===== src/rtl/riscv_test_ctrl.sv =====
// riscv_test_ctrl
// Test controller that sits beside the single-cycle RISC-V core. It holds the
// core in reset for RST_HOLD_CYCLES edges, then counts cycles and retired
// instructions. It also snoops data-memory writes to the riscv-tests
// "tohost" word and reports PASS, FAIL (with test number) or TIMEOUT.
//
// Ports:
//   clk, rst          system clock (rising edge), async active-high reset
//   mem_we            core data-memory write enable
//   mem_addr          core data-memory byte address       [XLEN-1:0]
//   mem_wdata         core data-memory write data         [XLEN-1:0]
//   retire_valid      one instruction retired this cycle
//   core_rst          active-high reset to the core (synchronous deassert)
//   running           controller is in RUN
//   done              terminal state reached (sticky)
//   pass              PASS reached (sticky)
//   timeout           TIMEOUT reached (sticky)
//   fail_code         failing test number, 0 unless FAIL  [XLEN-2:0]
//   cycle_count       RUN cycles elapsed                  [CNT_W-1:0]
//   instret_count     instructions retired in RUN         [CNT_W-1:0]

module riscv_test_ctrl #(
  parameter int              XLEN            = 32,
  parameter int              CNT_W           = 32,
  parameter int              RST_HOLD_CYCLES = 4,
  parameter int              TIMEOUT_CYCLES  = 200,
  parameter logic [XLEN-1:0] TOHOST_ADDR     = 32'h0000_1000
) (
  input  logic             clk,
  input  logic             rst,
  input  logic             mem_we,
  input  logic [XLEN-1:0]  mem_addr,
  input  logic [XLEN-1:0]  mem_wdata,
  input  logic             retire_valid,
  output logic             core_rst,
  output logic             running,
  output logic             done,
  output logic             pass,
  output logic             timeout,
  output logic [XLEN-2:0]  fail_code,
  output logic [CNT_W-1:0] cycle_count,
  output logic [CNT_W-1:0] instret_count
);

  typedef enum logic [2:0] {
    S_HOLD,
    S_RUN,
    S_PASS,
    S_FAIL,
    S_TIMEOUT
  } state_t;

  localparam int HOLD_W = $clog2(RST_HOLD_CYCLES + 1);
  localparam logic [HOLD_W-1:0] HOLD_LAST = HOLD_W'(RST_HOLD_CYCLES - 1);
  // Last RUN cycle value before the watchdog fires; unused when disabled.
  localparam logic [CNT_W-1:0]  TO_LAST   = CNT_W'(TIMEOUT_CYCLES - 1);

  state_t            state_q, state_d;
  logic [HOLD_W-1:0] hold_cnt_q, hold_cnt_d;
  logic [CNT_W-1:0]  cycle_count_q, cycle_count_d;
  logic [CNT_W-1:0]  instret_count_q, instret_count_d;
  logic [XLEN-2:0]   fail_code_q, fail_code_d;
  logic              core_rst_q, core_rst_d;
  logic              running_q, running_d;
  logic              done_q, done_d;
  logic              pass_q, pass_d;
  logic              timeout_q, timeout_d;

  logic tohost_hit;
  logic tohost_term;

  assign tohost_hit  = mem_we && (mem_addr == TOHOST_ADDR);
  // Even data words are syscall/print requests, not terminations.
  assign tohost_term = tohost_hit && mem_wdata[0];

  always_comb begin
    // NOTE: every signal gets a default here so no path leaves it unassigned,
    // which would otherwise infer a latch.
    state_d         = state_q;
    hold_cnt_d      = hold_cnt_q;
    cycle_count_d   = cycle_count_q;
    instret_count_d = instret_count_q;
    fail_code_d     = fail_code_q;

    unique case (state_q)
      S_HOLD: begin
        if (hold_cnt_q == HOLD_LAST) begin
          state_d = S_RUN;
        end else begin
          hold_cnt_d = hold_cnt_q + 1'b1;
        end
      end

      S_RUN: begin
        // Saturating counters: add one only while not all-ones.
        cycle_count_d = cycle_count_q + {{(CNT_W-1){1'b0}}, ~&cycle_count_q};
        if (retire_valid) begin
          instret_count_d = instret_count_q + {{(CNT_W-1){1'b0}}, ~&instret_count_q};
        end

        // A terminating tohost write takes priority over watchdog expiry.
        if (tohost_term) begin
          if (mem_wdata == XLEN'(1)) begin
            state_d = S_PASS;
          end else begin
            state_d     = S_FAIL;
            fail_code_d = mem_wdata[XLEN-1:1];
          end
        end else if ((TIMEOUT_CYCLES != 0) && (cycle_count_q == TO_LAST)) begin
          state_d = S_TIMEOUT;
        end
      end

      default: begin
        // Terminal states are sticky until rst.
      end
    endcase

    // Outputs are decoded from the next state so they register on the same
    // edge as the transition.
    core_rst_d = (state_d == S_HOLD);
    running_d  = (state_d == S_RUN);
    done_d     = (state_d == S_PASS) || (state_d == S_FAIL) || (state_d == S_TIMEOUT);
    pass_d     = (state_d == S_PASS);
    timeout_d  = (state_d == S_TIMEOUT);
  end

  // NOTE: sequential state uses non-blocking assignments so every flop
  // samples its _d value from before the edge.
  always_ff @(posedge clk or posedge rst) begin
    if (rst) begin
      state_q         <= S_HOLD;
      hold_cnt_q      <= '0;
      cycle_count_q   <= '0;
      instret_count_q <= '0;
      fail_code_q     <= '0;
      core_rst_q      <= 1'b1;
      running_q       <= 1'b0;
      done_q          <= 1'b0;
      pass_q          <= 1'b0;
      timeout_q       <= 1'b0;
    end else begin
      state_q         <= state_d;
      hold_cnt_q      <= hold_cnt_d;
      cycle_count_q   <= cycle_count_d;
      instret_count_q <= instret_count_d;
      fail_code_q     <= fail_code_d;
      core_rst_q      <= core_rst_d;
      running_q       <= running_d;
      done_q          <= done_d;
      pass_q          <= pass_d;
      timeout_q       <= timeout_d;
    end
  end

  assign core_rst      = core_rst_q;
  assign running       = running_q;
  assign done          = done_q;
  assign pass          = pass_q;
  assign timeout       = timeout_q;
  assign fail_code     = fail_code_q;
  assign cycle_count   = cycle_count_q;
  assign instret_count = instret_count_q;

endmodule


===== config.mk =====
export PLATFORM = ihp-sg13g2
export DESIGN_NAME = riscv_test_ctrl
export DESIGN_NICKNAME = d
export VERILOG_FILES = /design/src/rtl/riscv_test_ctrl.sv
export SDC_FILE = /design/constraint.sdc
export NUM_CORES = 1
export LEC_CHECK = 0
export BUFFER_PORTS_ARGS = -buffer_cell sg13g2_buf_2
export CAP_MARGIN = 25
export CORE_ASPECT_RATIO = 0.5
export CORE_MARGIN = 20
export CORE_UTILIZATION = 26
export CTS_CLUSTER_DIAMETER = 80
export DETAILED_ROUTE_END_ITERATION = 7
export PLACE_DENSITY = 0.43
export SLEW_MARGIN = 25
export SYNTH_ARGS = -nofsm -noshare
export SYNTH_HDL_FRONTEND = slang
export SYNTH_SLANG_ARGS = --single-unit

===== constraint.sdc =====
create_clock -name clk -period 2.75 [get_ports clk]
set_input_delay 0.4125 -clock clk [delete_from_list [all_inputs] [get_ports clk]]
set_output_delay 0.4125 -clock clk [all_outputs]
set_load 0.05 [all_outputs]

==> results of run 1 <==
## routing by layer
metal / part of all wire, % / vias to the layer above / track usage, %
Metal3: 37 / 46 / 7.31
Metal5: 0 / - / 0
Metal2: 62 / 1828 / 15.1
Metal1: - / 2097 / -
Metal4: 1.4 / 0 / 0
## critical path, stage by stage (launching register included)
cell,delay [ns]
dfrbpq_1,0.26
and4_2,0.24
nand4_1,0.26
nor4_2,0.29
buf_1,0.19
buf_1,0.18
nand4_1,0.14
a22oi_1,0.10
## cell families after synthesis
family | count (synthesis)
flops | 106
compound gates | 21
mux | 34
xor+xnor | 51
simple gates | 201
buf+inv | 43
## power groups by stage
| stage | Combinational [mW] | Sequential, mW | Clock (mW) |
|---|---|---|---|
| after floorplan | 0.0612 | 2.28 | 0 |
| after global placement | 0.244 | 2.20 | 0 |
| after detailed placement | 0.242 | 2.20 | 0 |
| after CTS | 0.244 | 2.18 | 1.37 |
| after global routing | 0.258 | 2.18 | 1.43 |
| final | 0.239 | 2.18 | 1.33 |
## Yosys cell counts
master | count | area share, %
buf_1 | 18 | 1.4
nor2_1 | 14 | 1.1
nand3_1 | 28 | 2.8
nor4_2 | 3 | 0.71
buf_4 | 2 | 0.32
xnor2_1 | 39 | 6.2
o21ai_1 | 6 | 0.59
nor4_1 | 23 | 2.7
or2_1 | 3 | 0.30
a21o_1 | 2 | 0.28
nor3_1 | 18 | 1.8
buf_2 | 5 | 0.49
and4_1 | 16 | 2.5
and2_1 | 14 | 1.4
buf_8 | 4 | 1.0
nor3_2 | 1 | 0.18
inv_1 | 14 | 0.83
and3_1 | 7 | 0.97
or2_2 | 1 | 0.12
or4_1 | 2 | 0.32
a21oi_1 | 11 | 1.1
nor2_2 | 1 | 0.12
xor2_1 | 12 | 1.9
nand2b_1 | 4 | 0.40
nor2b_1 | 8 | 0.79
nand3b_1 | 1 | 0.14
nand2_1 | 24 | 1.9
mux2_1 | 34 | 6.7
a22oi_1 | 2 | 0.24
nand4_1 | 32 | 3.8
and4_2 | 1 | 0.18
dfrbpq_1 | 106 | 57
## stage by stage
step	std cells	hold WS, ns	power, mW	utilization [%]	instance area [µm²]
final	649	0.285	3.75	33.5	11400
after global routing	649	0.282	3.87	33.5	11400
after CTS	649	0.283	3.79	33.5	11400
after detailed placement	626	0.271	2.44	31.2	10600
after global placement	626	0.267	2.44	31.2	10600
after floorplan	456	0.255	2.34	-	9160
## state kept, by name (all words and copies together), names as in the netlist
name / count
fail_code: 31
running: 1
hold_cnt_q: 3
instret_count: 32
pass: 1
cycle_count: 32
done: 1
state_q: 3
core_rst: 1
timeout: 1
## worst max path at each step
stage / startpoint / depth (start not counted) / endpoint / slack [ns]
finish: cycle_count[11]$_DFFE_PP0P_ / 7 / cycle_count[25]$_DFFE_PP0P_ / 0.96
global route: cycle_count[11]$_DFFE_PP0P_ / 7 / cycle_count[25]$_DFFE_PP0P_ / 0.82
CTS: cycle_count[11]$_DFFE_PP0P_ / 7 / cycle_count[25]$_DFFE_PP0P_ / 0.99
detailed placement: mem_addr[26] / 8 / fail_code[5]$_DFFE_PP0P_ / 0.85
global placement: mem_addr[3] / 8 / fail_code[25]$_DFFE_PP0P_ / 0.85
floorplan: rst / 1 / core_rst$_DFF_PP1_ / 0.31
## layout make-up
cell class	instances	area, µm²	share of cell area (%)
Clock buffer	17	749	6.58
Inverter	14	76.2	0.669
Timing Repair Buffer	199	1750	15.3
Clock inverter	6	32.7	0.287
Sequential cell	106	5190	45.6
Multi-Input combinational cell	307	3600	31.6
==> impl_metrics.py, run 1 <==
metrics = {
    "route": {
        "vias": 3971,
        "wl_metal3_mm": 7.88,
        "metal2Wirelength_mm": 13.1,
        "final_antenna_net_count": 0,
        "avgViaCountPerCell": 6.12,
        "route.detailed.drc": 0,
        "metal4_length_um": 289,
        "first_pass_iters": 4,
        "drtIter0Drc": 152,
        "wl_mm": 21.3,
        "wl_per_cell_um": 32.8,
    },
    "sta": {
        "timing.final.crit_period_ns": 1.79,
        "drv_fanout": 1,
        "maxSlewViolCount": 0,
        "fmaxAchievable_mhz": 558,
        "worst_pin_slew_ns": 0.494,
        "setup_viol": 0,
        "rsz0062_at_grt": "no",
        "fin_ws_ns": 0.958,
        "slew_headroom_pct": 80.3,
        "skew_ns": 0.00710,
        "hold_violations": 0,
        "post-route-period-util_pct": 65.2,
        "fin_tns_setup_ns": 0,
    },
    "synth": {
        "synth_comb_area_leader": "simple AND/OR/NAND/NOR gates",
        "synth_compound_area_share_pct": 2.20,
        "syn_nets": 524,
        "yosys.area_share.simple_pct": 22.2,
        "synth.area.mux_share_pct": 6.73,
        "ys_seq_area_share_pct": 56.7,
        "ys.warnings.count": 1,
        "ys_types": 32,
        "syn_avg_cell_area_um2": 20.1,
        "synth_xor_area_share_pct": 8.08,
        "synth_cells": 456,
        "syn_area_um2": 9160,
        "synth_seq_cells": 106,
    },
    "power": {
        "p_comb_share_pct": 6.4,
        "leakage_nw": 1480,
        "power_frac_seq_pct": 58.1,
        "powerDensity_nw_per_um2": 329,
        "power.net_switching_mw": 0.644,
        "clkPwrFrac_pct": 35.5,
        "internal_power_mw": 3.10,
        "irDropWorstVdd_mv": 3.58,
        "sw_frac_of_total_pct": 17.2,
    },
    "finish": {
        "fill_cells": 2203,
        "synthToLayoutAreaGrowth_pct": 24.4,
        "n_antenna_cell": 0,
        "layout-drive-gt1-share_pct": 29.6,
        "final_common_cell": "buf_2",
        "fin_nets": 713,
        "most-common-layout-cells": "buf_2 (168), dfrbpq_1 (106), xnor2_1 (39), mux2_1 (34), nand4_1 (32)",
    },
    "status": {
        "violations": "max-fanout violations",
        "status": "complete, but fails checks",
    },
    "placement": {
        "place_hpwl_mm": 17.5,
        "routabilityCongestion": 0.472,
        "place_ws_ns": 0.847,
        "port_buffers": 167,
    },
    "floorplan": {
        "die_h_um": 173,
        "start_util_pct": 26.9,
        "die_w_um": 306,
        "rows": 34,
        "dieArea_um2": 52800,
        "io_pins": 168,
        "taps": 0,
        "core_um2": 34100,
    },
    "hold_path": {
        "min_to": "hold_cnt_q[2]$_DFFE_PP0P_",
        "holdPathStages": 1,
        "hp-start": "hold_cnt_q[2]$_DFFE_PP0P_",
        "hold_class": "reg2reg",
    },
    "grt": {
        "grt_pass1_vias": 4225,
        "grt_util_all_layers_pct": 5.36,
        "grt_pass1_wl_mm": 31.7,
        "grt_start_max_net_pins": 17,
        "antenna_found_initial": 0,
        "grt.overflow.total": 0,
    },
    "clock_tree": {
        "clk_latency_ns": 0.30,
        "cts_tree": "done",
        "htree_num_levels": 4,
        "holdBufCountCts": 0,
        "cts-resized-gates": 0,
        "root_buffer": "buf_8",
        "clock_sinks": 106,
        "cts_inserted_buffers": 17,
        "cts_buffer_depth": 2,
        "clkTransAtPathRegs_ns": 0.03,
        "postCtsSetupBuffers": 0,
    },
    "worst_setup_path": {
        "worstPathMaxFanout": 7,
        "crit_required_ns": 2.92,
        "arrival_ns": 1.96,
        "worstSetupPathType": "reg2reg",
        "crit_path_end_kind": "flop",
        "start_kind": "flop",
        "r2r_end": "cycle_count[25]$_DFFE_PP0P_",
        "reg2reg_depth": 7,
        "regToRegSetupSlack_ns": 0.96,
        "r2r-start": "cycle_count[11]$_DFFE_PP0P_",
    },
    "flow_run": {
        "max_cap_violations": 0,
    },
}
No activity file was read; power rests on OpenSTA's default activity.
==> inputs of run 2 (changes only) <==
==> constraint.sdc (replaced) <==
create_clock -name clk -period 1.67 [get_ports clk]
set_input_delay 0.2505 -clock clk [delete_from_list [all_inputs] [get_ports clk]]
set_output_delay 0.2505 -clock clk [all_outputs]
set_load 0.05 [all_outputs]
==> impl_metrics.py, run 2 (same netlist as run 1, synthesis figures left out) <==
metrics = {
    "worst_setup_path": {
        "worstPathMaxFanout": 6,
        "cp-startpoint": "cycle_count[13]$_DFFE_PP0P_",
        "r2r-start": "cycle_count[13]$_DFFE_PP0P_",
        "crit_required_ns": 1.85,
        "reg2reg_depth": 6,
        "crit_path_end_kind": "flop",
        "worstSetupPathType": "reg2reg",
        "start_kind": "flop",
        "arrival_ns": 1.63,
    },
    "grt": {
        "grt_pass1_wl_mm": 32.5,
        "grt_pass1_vias": 4350,
        "grt.overflow.total": 0,
        "grt_start_max_net_pins": 17,
        "antenna_found_initial": 0,
        "grt_util_all_layers_pct": 5.44,
    },
    "clock_tree": {
        "clock_sinks": 106,
        "cts_buffer_depth": 2,
        "root_buffer": "buf_8",
        "clkTransAtPathRegs_ns": 0.03,
        "holdBufCountCts": 0,
        "htree_num_levels": 4,
        "clk_latency_ns": 0.30,
        "postCtsSetupBuffers": 0,
        "cts_tree": "done",
        "cts_inserted_buffers": 17,
        "cts-resized-gates": 0,
    },
    "route": {
        "topRoutingLayerUsed": "Metal4",
        "final_antenna_net_count": 0,
        "wl_mm": 21.6,
        "wl_per_cell_um": 32.6,
        "drtIter0Drc": 132,
        "metal2Wirelength_mm": 13.5,
        "wl_metal3_mm": 7.96,
        "avgViaCountPerCell": 5.86,
        "first_pass_iters": 4,
        "metal4_length_um": 189,
        "route.detailed.drc": 0,
        "vias": 3883,
    },
    "power": {
        "leakage_nw": 1470,
        "total_power_mw": 6.20,
        "irDropWorstVdd_mv": 5.10,
        "powerDensity_nw_per_um2": 534,
    },
    "sta": {
        "rsz0062_at_grt": "no",
        "timing.final.crit_period_ns": 1.45,
        "drv_fanout": 1,
        "worst_pin_slew_ns": 0.342,
        "skew_ns": 0.00661,
        "post-route-period-util_pct": 86.8,
        "fin_tns_setup_ns": 0,
        "setup_viol": 0,
        "maxSlewViolCount": 0,
        "hold_violations": 0,
        "slew_headroom_pct": 86.4,
        "fin_ws_ns": 0.221,
        "fmaxAchievable_mhz": 690,
    },
    "finish": {
        "fill_cells": 2209,
        "final_common_cell": "buf_2",
        "seq_area_um2": 5190,
        "multi_input_area_um2": 3600,
        "fin_nets": 727,
        "most-common-layout-cells": "buf_2 (173), dfrbpq_1 (106), xnor2_1 (39), mux2_1 (34), buf_1 (34)",
        "stdcell_count": 663,
        "final_area_um2": 11600,
        "synthToLayoutAreaGrowth_pct": 26.5,
        "n_antenna_cell": 0,
        "layout-drive-gt1-share_pct": 30.8,
    },
    "floorplan": {
        "io_pins": 168,
        "core_um2": 34100,
        "rows": 34,
        "start_util_pct": 26.9,
        "taps": 0,
        "dieArea_um2": 52800,
        "die_h_um": 173,
        "die_w_um": 306,
    },
    "status": {
        "status": "complete, but fails checks",
        "violations": "max-fanout violations",
    },
    "hold_path": {
        "hold_class": "in2reg",
        "hp-start": "mem_wdata[21]",
        "holdPathStages": 2,
    },
    "placement": {
        "dpl_cell_area_um2": 10800,
        "place_hpwl_mm": 17.5,
        "numPlacedInstances": 640,
        "routabilityCongestion": 0.476,
        "place_ws_ns": 0.0430,
        "port_buffers": 167,
    },
    "flow_run": {
        "max_cap_violations": 0,
    },
}
## run 2: metal layers
metal	track usage, %	vias to the layer above
Metal1	-	2125
Metal2	15.3	1740
Metal3	7.49	18
Metal4	0	0
Metal5	0	-
## run 2: final cells by class
| class | instances | area share [%] |
|---|---|---|
| Multi-Input combinational cell | 307 | 31.0 |
| Clock buffer | 17 | 6.46 |
| Sequential cell | 106 | 44.8 |
| Clock inverter | 6 | 0.282 |
| Inverter | 14 | 0.673 |
| Timing Repair Buffer | 213 | 16.8 |
## run 2: worst paths after layout
check	to	slack (ns)
hold reg to reg	hold_cnt_q[2]$_DFFE_PP0P_	0.27
min in group asynchronous	fail_code[14]$_DFFE_PP0P_	0.29
setup reg to reg	cycle_count[10]$_DFFE_PP0P_	0.22
setup / recovery	cycle_count[10]$_DFFE_PP0P_	0.22
max in group asynchronous	instret_count[11]$_DFFE_PP0P_	0.94
hold / removal	fail_code[20]$_DFFE_PP0P_	0.15
## run 2: worst max-delay path, stage by stage (launching register included)
cell	delay (ns)
dfrbpq_1	0.24
and4_2	0.24
nand4_1	0.17
buf_1	0.12
nor4_2	0.32
nor2_1	0.14
xnor2_1	0.11
## run 2: power by group
part,total [mW],internal [mW],switching [mW]
sequential,3.59,3.53,0.0596
clock,2.21,1.44,0.767
combinational,0.398,0.141,0.257
total,6.20,5.11,1.08
## run 2: through the flow
step                utilization, %  hold slack [ns]
finish                        34.1            0.153
global route                  34.1            0.124
CTS                           34.1            0.125
detailed placement            31.8            0.267
global placement              31.8            0.266
floorplan                        -            0.255
==> inputs of run 3 (changes only) <==
--- a/config.mk
+++ b/config.mk
@@ -5,7 +5,7 @@
 export SDC_FILE = /design/constraint.sdc
 export NUM_CORES = 1
 export LEC_CHECK = 0
-export BUFFER_PORTS_ARGS = -buffer_cell sg13g2_buf_2
+export BUFFER_PORTS_ARGS = -buffer_cell sg13g2_buf_4
 export CAP_MARGIN = 25
 export CORE_ASPECT_RATIO = 0.5
 export CORE_MARGIN = 20
==> impl_metrics.py, run 3 (same netlist as run 1, synthesis figures left out) <==
metrics = {
    "worst_setup_path": {
        "r2r_end": "fail_code[12]$_DFFE_PP0P_",
        "start_kind": "flop",
        "arrival_ns": 1.65,
        "worstPathMaxFanout": 8,
        "worstSetupPathType": "reg2reg",
        "r2r-start": "state_q[2]$_DFF_PP0_",
        "regToRegSetupSlack_ns": 0.20,
        "reg2reg_depth": 8,
        "crit_required_ns": 1.85,
        "crit_path_end_kind": "flop",
    },
    "sta": {
        "worst_pin_slew_ns": 0.285,
        "fmaxAchievable_mhz": 681,
        "drv_fanout": 1,
        "slew_headroom_pct": 88.6,
        "timing.final.crit_period_ns": 1.47,
        "setup_viol": 0,
        "holdWs_ns": 0.146,
        "skew_ns": 0.00489,
        "maxSlewViolCount": 0,
        "hold_violations": 0,
        "post-route-period-util_pct": 87.9,
        "rsz0062_at_grt": "no",
    },
    "grt": {
        "grt_util_all_layers_pct": 5.62,
        "grt.overflow.total": 0,
        "grt_start_max_net_pins": 17,
        "antenna_found_initial": 0,
        "grt_pass1_vias": 4407,
        "grt_pass1_wl_mm": 33.4,
    },
    "clock_tree": {
        "root_buffer": "buf_8",
        "htree_num_levels": 4,
        "clkTransAtPathRegs_ns": 0.03,
        "clk_latency_ns": 0.30,
        "cts_buffer_depth": 2,
        "holdBufCountCts": 0,
        "cts_inserted_buffers": 17,
        "cts-resized-gates": 0,
        "cts_tree": "done",
        "clock_sinks": 106,
    },
    "floorplan": {
        "dieArea_um2": 52800,
        "io_pins": 168,
        "start_util_pct": 26.9,
        "die_w_um": 306,
        "rows": 34,
        "core_um2": 34100,
        "die_h_um": 173,
        "taps": 0,
    },
    "power": {
        "sw_frac_of_total_pct": 17.2,
        "clkPwrFrac_pct": 35.0,
        "internal_power_mw": 5.18,
        "powerDensity_nw_per_um2": 498,
        "leakage_nw": 1440,
        "power.net_switching_mw": 1.07,
        "irDropWorstVdd_mv": 12.0,
        "power_frac_seq_pct": 57.5,
        "p_comb_share_pct": 7.5,
    },
    "status": {
        "status": "complete, but fails checks",
        "violations": "max-fanout violations",
    },
    "finish": {
        "synthToLayoutAreaGrowth_pct": 37.0,
        "final_area_um2": 12600,
        "fill_cells": 2131,
        "multi_input_area_um2": 3600,
        "final_core_util_pct": 36.9,
        "seq_area_um2": 5190,
        "n_antenna_cell": 0,
        "final_common_cell": "buf_4",
        "fin_nets": 737,
        "stdcell_count": 673,
        "most-common-layout-cells": "buf_4 (169), dfrbpq_1 (106), buf_1 (46), xnor2_1 (39), mux2_1 (34)",
        "layout-drive-gt1-share_pct": 30.0,
    },
    "route": {
        "route.detailed.drc": 0,
        "final_antenna_net_count": 0,
        "wl_per_cell_um": 32.8,
        "wl_mm": 22.1,
        "first_pass_iters": 4,
        "avgViaCountPerCell": 5.93,
        "vias": 3989,
        "drtIter0Drc": 134,
    },
    "hold_path": {
        "holdPathStages": 3,
        "hp-start": "retire_valid",
        "hold_class": "in2reg",
        "min_to": "instret_count[0]$_DFFE_PP0P_",
    },
    "flow_run": {
        "max_cap_violations": 0,
    },
    "placement": {
        "numPlacedInstances": 649,
        "place_hpwl_mm": 18.2,
        "port_buffers": 167,
        "routabilityCongestion": 0.477,
        "dpl_cell_area_um2": 11800,
    },
}
run 3: changes by cell type in the layout (fill, tap and decap cells not counted), sizes merged:
cell / before / now
buf: 230 / 240
run 3: how the worst max path moves through the flow:
stage	slack (ns)	cells past startpoint	startpoint	end
3_3_place_gp	0.07	8	mem_addr[25]	fail_code[25]$_DFFE_PP0P_
4_1_cts	0.13	6	cycle_count[1]$_DFFE_PP0P_	cycle_count[22]$_DFFE_PP0P_
2_1_floorplan	0.05	7	cycle_count[11]$_DFFE_PP0P_	cycle_count[25]$_DFFE_PP0P_
5_1_grt	0.08	6	state_q[2]$_DFF_PP0_	instret_count[21]$_DFFE_PP0P_
3_5_place_dp	-0.11	9	mem_addr[25]	fail_code[20]$_DFFE_PP0P_
6_report	0.20	8	state_q[2]$_DFF_PP0_	fail_code[12]$_DFFE_PP0P_
run 3: layer usage:
layer / vias to the layer above / track usage, % / routed length, µm
Metal1: 2141 / - / -
Metal2: 1837 / 15.4 / 13600
Metal3: 11 / 8.08 / 8440
Metal4: 0 / 0 / 31
Metal5: - / 0 / 0
run 3: critical path: stages (launching register included):
cell	delay (ns)
dfrbpq_1	0.23
nor2_2	0.11
buf_1	0.11
nand2_1	0.09
nor3_1	0.18
buf_8	0.13
buf_4	0.09
buf_1	0.20
mux2_1	0.21
run 3: per-stage QoR:
step / setup TNS [ns] / setup WS (ns) / power, mW
6_report: 0 / 0.202 / 6.26
5_1_grt: 0 / 0.0774 / 6.46
4_1_cts: 0 / 0.130 / 6.33
3_5_place_dp: -0.853 / -0.110 / 4.11
3_3_place_gp: 0 / 0.0724 / 4.10
2_1_floorplan: 0 / 0.0525 / 3.85
run 3: power groups by stage:
stage	Clock [mW]	Combinational [mW]	Sequential, mW
2_1_floorplan	0	0.101	3.75
3_3_place_gp	0	0.476	3.63
3_5_place_dp	0	0.476	3.63
4_1_cts	2.26	0.478	3.60
5_1_grt	2.35	0.501	3.60
6_report	2.19	0.468	3.60
run 3: what timing repair did:
item	in CTS	in global routing
hold endpoints to repair	0	0
setup buffers	0	1
endpoints found under the setup margin	0	1
run 3: final cells by class:
type	instances	area share [%]
Inverter	14	0.622
Multi-Input combinational cell	307	28.6
Timing Repair Buffer	223	23.1
Clock inverter	6	0.260
Clock buffer	17	5.97
Sequential cell	106	41.4
